### config.mk
export PLATFORM = asap7
export DESIGN_NAME = seven_segment_scanner
export DESIGN_NICKNAME = d
export VERILOG_FILES = /design/src/rtl/seven_segment_scanner.sv
export SDC_FILE = /design/constraint.sdc
export NUM_CORES = 1
export LEC_CHECK = 0
export BUFFER_PORTS_ARGS = -buffer_cell BUFx3_ASAP7_75t_R
export CORE_MARGIN = 1
export CORE_UTILIZATION = 52
export CORNER = BC
export DETAILED_ROUTE_END_ITERATION = 8
export GPL_TIMING_DRIVEN = 0
export HOLD_SLACK_MARGIN = 6.0
export PLACE_DENSITY = 0.86
export SYNTH_ARGS = -nofsm -noshare
export SYNTH_HDL_FRONTEND = slang
export SYNTH_SLANG_ARGS = --single-unit
### constraint.sdc
# times in ps, capacitances in fF
create_clock -name clock -period 270 [get_ports clock]
set_input_delay 40.5 -clock clock [delete_from_list [all_inputs] [get_ports clock]]
set_output_delay 40.5 -clock clock [all_outputs]
set_load 3 [all_outputs]
### src/rtl/seven_segment_scanner.sv
// Time-multiplexed seven-segment scanner with blanking between digits and
// frame-aligned double-buffered digit data; all outputs registered (1 cycle).
module seven_segment_scanner #(
  parameter int DIGIT_COUNT = 4,
  parameter int INDEX_WIDTH = 2,
  parameter int BLANK_TICKS = 1,
  parameter int BLANK_WIDTH = 2
) (
  input  logic                     clock,
  input  logic                     reset,
  input  logic                     enable,
  input  logic                     scanClock,
  input  logic                     pwm,
  input  logic [4*DIGIT_COUNT-1:0] values,
  input  logic [DIGIT_COUNT-1:0]   decimalPoints,
  input  logic [DIGIT_COUNT-1:0]   digitEnables,
  input  logic                     load,
  output logic                     loadAccepted,
  output logic                     frameStart,
  output logic [DIGIT_COUNT-1:0]   anodes,
  output logic [6:0]               segments,
  output logic                     decimalPoint
);

  typedef enum logic {
    ST_BLANK = 1'b0,
    ST_SHOW  = 1'b1
  } state_t;

  state_t                   state_q, state_d;
  logic [INDEX_WIDTH-1:0]   digit_idx_q, digit_idx_d;
  logic [BLANK_WIDTH-1:0]   blank_cnt_q, blank_cnt_d;
  logic                     scan_prev_q, scan_prev_d;

  logic [4*DIGIT_COUNT-1:0] stage_val_q, stage_val_d;
  logic [DIGIT_COUNT-1:0]   stage_dp_q, stage_dp_d;
  logic [DIGIT_COUNT-1:0]   stage_en_q, stage_en_d;
  logic [4*DIGIT_COUNT-1:0] act_val_q, act_val_d;
  logic [DIGIT_COUNT-1:0]   act_dp_q, act_dp_d;
  logic [DIGIT_COUNT-1:0]   act_en_q, act_en_d;
  logic                     pending_q, pending_d;

  logic [DIGIT_COUNT-1:0]   anodes_q, anodes_d;
  logic [6:0]               segments_q, segments_d;
  logic                     dp_q, dp_d;
  logic                     load_acc_q, load_acc_d;
  logic                     frame_start_q, frame_start_d;

  logic                     tick;
  logic                     last_digit;
  logic                     boundary;
  logic                     commit_window;
  logic                     lit;
  logic [3:0]               cur_nibble;
  logic                     cur_dp;

  function automatic logic [6:0] decode(input logic [3:0] nibble);
    logic [6:0] seg;
    case (nibble)
      4'h0: seg = 7'h40;
      4'h1: seg = 7'h79;
      4'h2: seg = 7'h24;
      4'h3: seg = 7'h30;
      4'h4: seg = 7'h19;
      4'h5: seg = 7'h12;
      4'h6: seg = 7'h02;
      4'h7: seg = 7'h78;
      4'h8: seg = 7'h00;
      4'h9: seg = 7'h10;
      4'hA: seg = 7'h08;
      4'hB: seg = 7'h03;
      4'hC: seg = 7'h46;
      4'hD: seg = 7'h21;
      4'hE: seg = 7'h06;
      default: seg = 7'h0E;
    endcase
    return seg;
  endfunction

  always_comb begin
    tick          = scanClock & ~scan_prev_q;
    last_digit    = (digit_idx_q == INDEX_WIDTH'(DIGIT_COUNT - 1));
    boundary      = enable & tick & (state_q == ST_SHOW) & last_digit;
    // While disabled nothing is on screen, so every cycle is a safe commit point.
    commit_window = boundary | ~enable;

    state_d       = state_q;
    digit_idx_d   = digit_idx_q;
    blank_cnt_d   = blank_cnt_q;
    scan_prev_d   = scanClock;

    if (!enable) begin
      state_d     = ST_BLANK;
      digit_idx_d = '0;
      blank_cnt_d = '0;
    end else if (tick) begin
      case (state_q)
        ST_BLANK: begin
          if (blank_cnt_q == BLANK_WIDTH'(BLANK_TICKS - 1)) begin
            state_d     = ST_SHOW;
            blank_cnt_d = '0;
          end else begin
            blank_cnt_d = blank_cnt_q + BLANK_WIDTH'(1);
          end
        end
        default: begin
          state_d     = ST_BLANK;
          digit_idx_d = last_digit ? '0 : digit_idx_q + INDEX_WIDTH'(1);
        end
      endcase
    end

    stage_val_d = stage_val_q;
    stage_dp_d  = stage_dp_q;
    stage_en_d  = stage_en_q;
    act_val_d   = act_val_q;
    act_dp_d    = act_dp_q;
    act_en_d    = act_en_q;
    pending_d   = pending_q;
    load_acc_d  = 1'b0;

    if (load) begin
      stage_val_d = values;
      stage_dp_d  = decimalPoints;
      stage_en_d  = digitEnables;
    end

    if (commit_window && load) begin
      act_val_d  = values;
      act_dp_d   = decimalPoints;
      act_en_d   = digitEnables;
      pending_d  = 1'b0;
      load_acc_d = 1'b1;
    end else if (commit_window && pending_q) begin
      act_val_d  = stage_val_q;
      act_dp_d   = stage_dp_q;
      act_en_d   = stage_en_q;
      pending_d  = 1'b0;
      load_acc_d = 1'b1;
    end else if (load) begin
      pending_d  = 1'b1;
    end

    frame_start_d = boundary;

    cur_nibble = 4'h0;
    cur_dp     = 1'b0;
    for (int i = 0; i < DIGIT_COUNT; i++) begin
      if (digit_idx_q == INDEX_WIDTH'(i)) begin
        cur_nibble = act_val_q[4*i +: 4];
        cur_dp     = act_dp_q[i];
      end
    end

    lit = (state_q == ST_SHOW) & enable & pwm & act_en_q[digit_idx_q];

    if (lit) begin
      anodes_d   = ~(DIGIT_COUNT'(1) << digit_idx_q);
      segments_d = decode(cur_nibble);
      dp_d       = ~cur_dp;
    end else begin
      anodes_d   = '1;
      segments_d = 7'h7F;
      dp_d       = 1'b1;
    end
  end

  always_ff @(posedge clock) begin
    if (reset) begin
      state_q       <= ST_BLANK;
      digit_idx_q   <= '0;
      blank_cnt_q   <= '0;
      scan_prev_q   <= 1'b0;
      stage_val_q   <= '0;
      stage_dp_q    <= '0;
      stage_en_q    <= '0;
      act_val_q     <= '0;
      act_dp_q      <= '0;
      act_en_q      <= '0;
      pending_q     <= 1'b0;
      anodes_q      <= '1;
      segments_q    <= 7'h7F;
      dp_q          <= 1'b1;
      load_acc_q    <= 1'b0;
      frame_start_q <= 1'b0;
    end else begin
      state_q       <= state_d;
      digit_idx_q   <= digit_idx_d;
      blank_cnt_q   <= blank_cnt_d;
      scan_prev_q   <= scan_prev_d;
      stage_val_q   <= stage_val_d;
      stage_dp_q    <= stage_dp_d;
      stage_en_q    <= stage_en_d;
      act_val_q     <= act_val_d;
      act_dp_q      <= act_dp_d;
      act_en_q      <= act_en_d;
      pending_q     <= pending_d;
      anodes_q      <= anodes_d;
      segments_q    <= segments_d;
      dp_q          <= dp_d;
      load_acc_q    <= load_acc_d;
      frame_start_q <= frame_start_d;
    end
  end

  assign anodes       = anodes_q;
  assign segments     = segments_q;
  assign decimalPoint = dp_q;
  assign loadAccepted = load_acc_q;
  assign frameStart   = frame_start_q;

endmodule
; Yosys cells after proc, flatten, opt, wreduce, memory -nomap -nowiden
; Memories as Yosys holds them, arrays and structs flattened. A register that Yosys moved wholly into a read port is not among the register bits.
; Cells that the tools add are included.
[totals]
register_bits = 62
mem_bits_ro = 112
input_bits = 30
output_inout_bits = 14
memories = 1
[classes]
addsub = 2
n_lt_le_gt_ge = 1
eq_ne = 3
shifts = 1
muxes = 22
n_bitwise = 14
n_reduce_logical = 10
[memory_table]
columns = memory, words, width, read_ports, rd_ports_with_merged_regs, write_ports, line_no
row1 = (no name shown), 16, 7, 1, 1, 0, 59  ; case (nibble)
[op_table]
columns = op, n
row1 = $mux 16, 2
row2 = $mux 4, 8
row3 = $mux 1, 9
row4 = $and 1x1->1, 7
row5 = $not 1->1, 5
row6 = $add 2x1->2 const B, 2
row7 = $eq 2x2->1 const B, 2
row8 = $logic_not 2->1, 2
row9 = $mux 2, 2
row10 = $not 4->4, 1
row11 = $reduce_and 2->1, 2
row12 = $reduce_or 2->1, 2
row13 = $shl 1x2->4 const A, 1
row14 = $lt 2x3->1 const B, 1
row15 = $reduce_or 3->1, 1
row16 = $bmux 1 s2, 1
row17 = $eq 2x1->1 const B, 1
row18 = $logic_and 1x1->1, 2
row19 = $reduce_bool 2->1, 1
row20 = $or 1x1->1, 1

; Logic depth before layout (Yosys ltp)
; Gate-level depths: netlist of run 1.
[depth]
word_depth = 9
mapped_depth = 8
depth_no_buf = 5

; Worst setup path after synthesis of run 1
; Ideal clock, no wire load.
[synth_path]
path_type = flip-flop to flip-flop
from = register digit_idx_q[1]
to = register act_val_q[10]
setup_ps = 11.7
arrival_ps = 187.9
required_time_ps = 258.3
path_slack_ps = 70.4
path_stages_with_launch = 9
n_path_buf = 3
synth_period_minus_slack_ps = 199.6
cell_sequence = DFFHQNx1 > BUFx6f > OR2x2 > OR3x2 > AO22x2 > BUFx6f > NAND2x2 > BUFx12f > OAI22x1
[synth_via]
elab_chain_len = 5
word_cells_on_any_way = 7
[synth_lines]
columns = element, line_no
row1 = start: declaration, 31  ; logic [INDEX_WIDTH-1:0] digit_idx_q, digit_idx_d;
row2 = start signal: assignment, 188  ; digit_idx_q <= digit_idx_d;
row3 = $eq 2x2->1 *, 82  ; last_digit = (digit_idx_q == INDEX_WIDTH'(DIGIT_COUNT - 1));
row4 = $and 1x1->1 *, 83  ; boundary = enable & tick & (state_q == ST_SHOW) & last_digit;
row5 = $or 1x1->1 *, 85  ; commit_window = boundary | ~enable;
row6 = $logic_and 1x1->1 (on tied branches), "128, 134"
row7 = $mux 16 / $reduce_bool 2->1 (equally long branches), --
row8 = end signal: assignment, 194  ; act_val_q <= act_val_d;
row9 = end: declaration, 38  ; logic [4*DIGIT_COUNT-1:0] act_val_q, act_val_d;
; Every way passes the cells marked *; elsewhere a longest branch is shown, timed or not.
; A chain may end at the register's enable or synchronous reset.

; Worst setup path in the final report of run 1
[layout_path]
from = register digit_idx_q[1]
to = register act_val_q[7]
; Same word-level chain as after synthesis.

==> results of run 1 <==
cells in the final DEF (no fill, tap or decap), types with 2 or more instances in the layout:
cell type | Yosys | routed
OAI21x1 | 8 | 8
AND3x1 | 7 | 7
BUFx24 | 0 | 2
OR2x2 | 14 | 14
OR3x1 | 5 | 5
INVx1 | 24 | 24
OA21x2 | 28 | 28
NAND2x1 | 30 | 30
NOR2x1 | 11 | 11
BUFx2 | 14 | 41
AOI21x1 | 17 | 17
AO221x1 | 6 | 6
AND2x2 | 17 | 17
DFFHQNx1 | 69 | 69
BUFx6f | 2 | 2
OAI22x1 | 24 | 24
AO211x2 | 10 | 10
AND4x1 | 6 | 6
OA211x2 | 5 | 5
AOI211x1 | 4 | 4
BUFx3 | 2 | 45
AO21x1 | 17 | 17
AOI22x1 | 3 | 3
BUFx12 | 0 | 2
BUFx12f | 2 | 2
worst min-delay path: stages:
cell     delay [ps]
BUFx3            10
NAND2x1          10
AOI21x1           8
how the worst max path moves through the flow:
stage / start / end / slack, ps
2_1_floorplan: digit_idx_q[1]$_SDFFE_PP0P_ / act_val_q[10]$_SDFFE_PP0P_ / 70
3_3_place_gp: digit_idx_q[1]$_SDFFE_PP0P_ / act_val_q[11]$_SDFFE_PP0P_ / 60
3_5_place_dp: digit_idx_q[1]$_SDFFE_PP0P_ / act_val_q[7]$_SDFFE_PP0P_ / 58
4_1_cts: digit_idx_q[1]$_SDFFE_PP0P_ / act_val_q[7]$_SDFFE_PP0P_ / 63
5_1_grt: digit_idx_q[1]$_SDFFE_PP0P_ / act_val_q[7]$_SDFFE_PP0P_ / 56
6_report: digit_idx_q[1]$_SDFFE_PP0P_ / act_val_q[7]$_SDFFE_PP0P_ / 62
state kept, by name, summed over array words and instances (netlist names), 4 cells and up:
signal	cells
act_val_q	16
act_dp_q	4
stage_dp_q	4
stage_val_q	16
stage_en_q	4
anodes	4
segments	7
act_en_q	4
per-stage QoR:
step / hold slack [ps] / total power [mW] / utilization [%] / worst slack (ps) / instance area [um^2]
6_report: 10.5 / 0.880 / 63.3 / 61.6 / 56.9
5_1_grt: 7.13 / 0.901 / 63.3 / 56.2 / 56.9
4_1_cts: 8.10 / 0.884 / 63.3 / 62.9 / 56.9
2_1_floorplan: 33.2 / 0.518 / - / 70.4 / 47.6
3_3_place_gp: 34.1 / 0.540 / 59.4 / 59.7 / 53.4
3_5_place_dp: 34.4 / 0.542 / 59.4 / 58.3 / 53.4
per-layer routing:
metal	vias to the layer above	share of wire (%)	global-route usage [%]
M7	-	0	0
M6	0	0	0
M5	0	3.5	2.92
M4	30	7.3	2.91
M3	112	50	14.7
M2	1577	39	14.5
M1	1301	-	-
kinds of logic (layout without fill, tap and decap cells):
group | after synthesis | in the layout | share of synthesized area (%)
adders and majority gates | 1 | 1 | 0.276
AOI/OAI and AO/OA | 123 | 123 | 33.3
xor gates and xnor gates | 1 | 1 | 0.337
buffers and inverters | 45 | 121 | 6.56
and+or+nand+nor | 92 | 92 | 17.3
DFF | 69 | 69 | 42.3
cell type report:
cell class              instances  area, um^2  area share, %
plain buffers                  20        2.01           3.54
clock buffers                  14        2.07           3.64
clock inverters                 2       0.175          0.308
inverters                      25        1.11           1.95
multi-input cells             217        24.3           42.8
flip-flops and latches         69        20.1           35.4
well taps                      70        2.04           3.59
repair buffers                 60        5.00           8.79
where the power goes:
group          internal, mW  leakage (nW)  switching [mW]
registers             0.401          10.8          0.0112
logic                0.0601          22.7          0.0596
clock network         0.202          1.94           0.146
==> impl_metrics.yaml, run 1 <==
yosys:
  ys.flop_type: "DFFHQNx1"
  yosysUniqueCellTypes: 29
  synth.most_common_cell: "DFFHQNx1"
  yosysTopAreaCell: "DFFHQNx1"
  synth-seq-cells: 69
  synthArstFlopShare_pct: 0
  synth_top_area_share_pct: 42.3
  synth_commonest_cells: "69 x DFFHQNx1, 30 x NAND2x1, 28 x OA21x2"
  seq_area_frac_synth_pct: 42.3
  synth_nets: 361
  synth_warnings: 1
  synth_area_leaders: "DFFHQNx1 42%, OAI22x1 7.4%, OA21x2 6.0%"
  avgSynthCellArea_um2: 0.144
  synthCells: 331
  syn_area_um2: 47.6
worst_hold_path:
  min_path_cells: 3
  holdPathEnd: "stage_val_q[5]$_SDFFE_PP0P_"
  hold_start: "values[5]"
  hold_path_class: "in2reg"
route:
  wl_m2_um: 290
  wirelength_um: 740
  vias: 3020
  routedWlPerCell_um: 1.55
  via_per_inst: 6.33
  wl_m4_um: 54
  final_antenna_net_count: 0
  drc: 0
  first_iter_violations: 60
  route.m3.wl_um: 368
  first_pass_iters: 4
setup_path:
  crit_family: "buffers and inverters"
  cp.arrival_ps: 244
  cp_data_required_time_ps: 305
  r2r_setup_slack_ps: 62
  reg2reg_depth: 7
  crit_type: "reg2reg"
  critical_path.cell_chain: "BUFx6f -> OR2x2 -> OR3x2 -> AO21x1 -> BUFx2 -> BUFx3 -> OAI22x1"
  slowest_delay_ps: 41
  critPathSlowestCell: "DFFHQNx1"
  critPathMaxFanout: 10
  crit_path_start_kind: "register"
  worst-path-stages: 7
  r2r-start: "digit_idx_q[1]$_SDFFE_PP0P_"
  endpoint_kind: "register"
  cp_num_buf_inv: 3
  r2r-end: "act_val_q[7]$_SDFFE_PP0P_"
power_and_ir_drop:
  power.density_nw_per_um2: 15500
  power.leakage_nw: 35.4
  ir_worst_vdd_uv: 5690
clock_network:
  clkTransAtPathRegs_ps: 25
  cts_num_sinks: 69
  clock_latency_ps: 47
  cts_hold_buf: 17
  cts_tree: "done"
  post-cts-setup-buffers: 0
  cts-resized-gates: 0
  h-tree-depth: 3
  cts-buffers-inserted: 9
  root_buffer: "BUFx2"
  clock_path_buffers: 2
finish:
  nFillCells: 450
  areaGrowthSynthToFinish_pct: 19.5
  drive_gt1_share_pct: 43.2
  n_antenna_cell: 0
  finalNonFillerCells: 477
  nNetsFinal: 432
sta:
  max_freq_mhz: 4800
  fin_crit_ps: 208
  skew_ps: 4.07
  timing.final.crit_share_pct: 77.2
  hold_violations: 0
  slew_viol_final: 0
  rsz0062_at_grt: "false"
  fin_tns_setup_ps: 0
  setup_viol: 0
  tightest_slew_ps: 59.0
  relSlewSlack_pct: 81.6
global_route:
  track_usage_pct: 7.15
  grt-ovfl-total: 0
  grt_max_degree: 13
  grt_pass1_vias: 2946
  grt_pass1_wl_um: 1270
placement:
  place_congestion: 0.577
  dp_hpwl_um: 568
  dp_cells: 444
  port_buffers: 43
die:
  die_w_um: 11.6
  die_area_um2: 134
  rows: 35
  core_um2: 89.8
  initial_utilization_pct: 53.0
  ioPinCount: 44
  die_h_um: 11.6
run:
  maxCapViolations: 0
outcome:
  status: "completed"
Note: power is estimated with default switching activity, not from simulation.
==> run 2, diff against run 1 <==
Clock period 270 ps to 220 ps, I/O delays scaled along.
==> impl_metrics.yaml, run 2 (same netlist as run 1, synthesis figures left out) <==
route:
  first_pass_iters: 4
  wl_m2_um: 288
  wl_m4_um: 56
  routedWlPerCell_um: 1.54
  vias: 3035
  route.m3.wl_um: 370
  via_per_inst: 6.32
  wirelength_um: 741
  first_iter_violations: 62
  final_antenna_net_count: 0
  drc: 0
setup_path:
  r2r_setup_slack_ps: 12
  crit_path_start_kind: "register"
  crit_type: "reg2reg"
  critical_path.cell_chain: "BUFx6f -> OR2x2 -> OR3x2 -> AO21x1 -> BUFx2 -> BUFx3 -> OAI22x1"
  r2r-end: "act_val_q[7]$_SDFFE_PP0P_"
  critPathMaxFanout: 10
  cp_data_required_time_ps: 255
  critPathSlowestCell: "DFFHQNx1"
  r2r-start: "digit_idx_q[1]$_SDFFE_PP0P_"
  cp.arrival_ps: 244
  reg2reg_depth: 7
  slowest_delay_ps: 41
  endpoint_kind: "register"
global_route:
  grt_pass1_vias: 2950
  track_usage_pct: 7.16
  grt_max_degree: 13
  grt-ovfl-total: 0
  grt_pass1_wl_um: 1280
die:
  die_w_um: 11.6
  die_area_um2: 134
  core_um2: 89.8
  rows: 35
  die_h_um: 11.6
  ioPinCount: 44
  initial_utilization_pct: 53.0
clock_network:
  clock_path_buffers: 2
  clkTransAtPathRegs_ps: 27
  root_buffer: "BUFx2"
  cts-buffers-inserted: 9
  cts-resized-gates: 0
  cts_tree: "done"
  h-tree-depth: 3
  clock_latency_ps: 47
  cts_num_sinks: 69
placement:
  place_congestion: 0.577
  port_buffers: 43
  dp_worst_setup_slack_ps: 8.33
  dp_hpwl_um: 568
sta:
  timing.final.crit_share_pct: 94.7
  relSlewSlack_pct: 81.7
  worst_slack_ps: 11.7
  slew_viol_final: 0
  rsz0062_at_grt: "false"
  fin_tns_setup_ps: 0
  hold_violations: 0
  skew_ps: 4.26
  fin_crit_ps: 208
  tightest_slew_ps: 58.7
  max_freq_mhz: 4800
  setup_viol: 0
finish:
  areaGrowthSynthToFinish_pct: 20.0
  nNetsFinal: 435
  mostFrequentLayoutCells: "69 x DFFHQNx1, 45 x BUFx3, 44 x BUFx2"
  drive_gt1_share_pct: 43.7
  n_antenna_cell: 0
  final_common_cell: "DFFHQNx1"
worst_hold_path:
  holdPathEnd: "stage_en_q[2]$_SDFFE_PP0P_"
  hold_path_class: "in2reg"
  hold_start: "digitEnables[2]"
  min_path_cells: 4
outcome:
  status: "completed"
power_and_ir_drop:
  ir_worst_vdd_uv: 6990
  power.leakage_nw: 35.5
  power.density_nw_per_um2: 18900
run:
  maxCapViolations: 0
## run 2: cell count changes in the layout (fill, tap and decap cells not counted)
| cell | change |
|---|---|
| BUFx2 | +3 |
## run 2: how the worst max path moves through the flow
| stage | startpoint | to | slack [ps] |
|---|---|---|---|
| 5_1_grt | digit_idx_q[1]$_SDFFE_PP0P_ | act_val_q[7]$_SDFFE_PP0P_ | 6 |
| 3_3_place_gp | digit_idx_q[1]$_SDFFE_PP0P_ | act_val_q[11]$_SDFFE_PP0P_ | 10 |
| 2_1_floorplan | digit_idx_q[1]$_SDFFE_PP0P_ | act_val_q[10]$_SDFFE_PP0P_ | 20 |
| 6_report | digit_idx_q[1]$_SDFFE_PP0P_ | act_val_q[7]$_SDFFE_PP0P_ | 12 |
| 3_5_place_dp | digit_idx_q[1]$_SDFFE_PP0P_ | act_val_q[7]$_SDFFE_PP0P_ | 8 |
| 4_1_cts | digit_idx_q[1]$_SDFFE_PP0P_ | act_val_q[7]$_SDFFE_PP0P_ | 13 |
## run 2: routing by layer
layer / track usage (%) / up-vias / part of all wire, %
M1: - / 1307 / -
M3: 14.7 / 108 / 50
M2: 14.5 / 1589 / 39
M5: 2.92 / 0 / 3.5
M7: 0 / - / 0
M6: 0 / 0 / 0
M4: 2.88 / 31 / 7.6
## run 2: final cells by class
| class | instances | area, um^2 |
|---|---|---|
| Multi-Input combinational cell | 217 | 24.3 |
| Clock inverter | 2 | 0.175 |
| Fill cell | 446 | 32.7 |
| Sequential cell | 69 | 20.1 |
| Buffer | 20 | 2.01 |
| Tap cell | 70 | 2.04 |
| Inverter | 25 | 1.11 |
| Timing Repair Buffer | 63 | 5.22 |
| Clock buffer | 14 | 2.07 |
## run 2: repair_timing
action,4_1_cts,5_1_grt
hold buffers,18,2
endpoints found under the hold margin,19,2
setup buffers,0,0
## run 2: worst max-delay path, delay by kind of cell, from the launching register on
| family | cells | cell delay, ps |
|---|---|---|
| simple gates | 2 | 50 |
| buf+inv | 3 | 71 |
| flops | 1 | 41 |
| compound gates | 2 | 31 |
## run 2: through the flow
step	utilization, %	hold WS, ps	instances	power (mW)	instance area, um^2
6_report	63.6	9.29	480	1.08	57.1
5_1_grt	63.6	6.35	480	1.11	57.1
4_1_cts	63.4	7.14	478	1.08	56.9
3_5_place_dp	59.4	34.4	444	0.665	53.4
3_3_place_gp	59.4	34.1	444	0.663	53.4
2_1_floorplan	-	32.5	331	0.635	47.6
## run 2: report_power, final
group / switching [mW] / total [mW] / leakage [nW] / internal [mW]
clock network: 0.179 / 0.427 / 1.94 / 0.248
logic: 0.0733 / 0.148 / 22.8 / 0.0746
registers: 0.0137 / 0.506 / 10.8 / 0.492
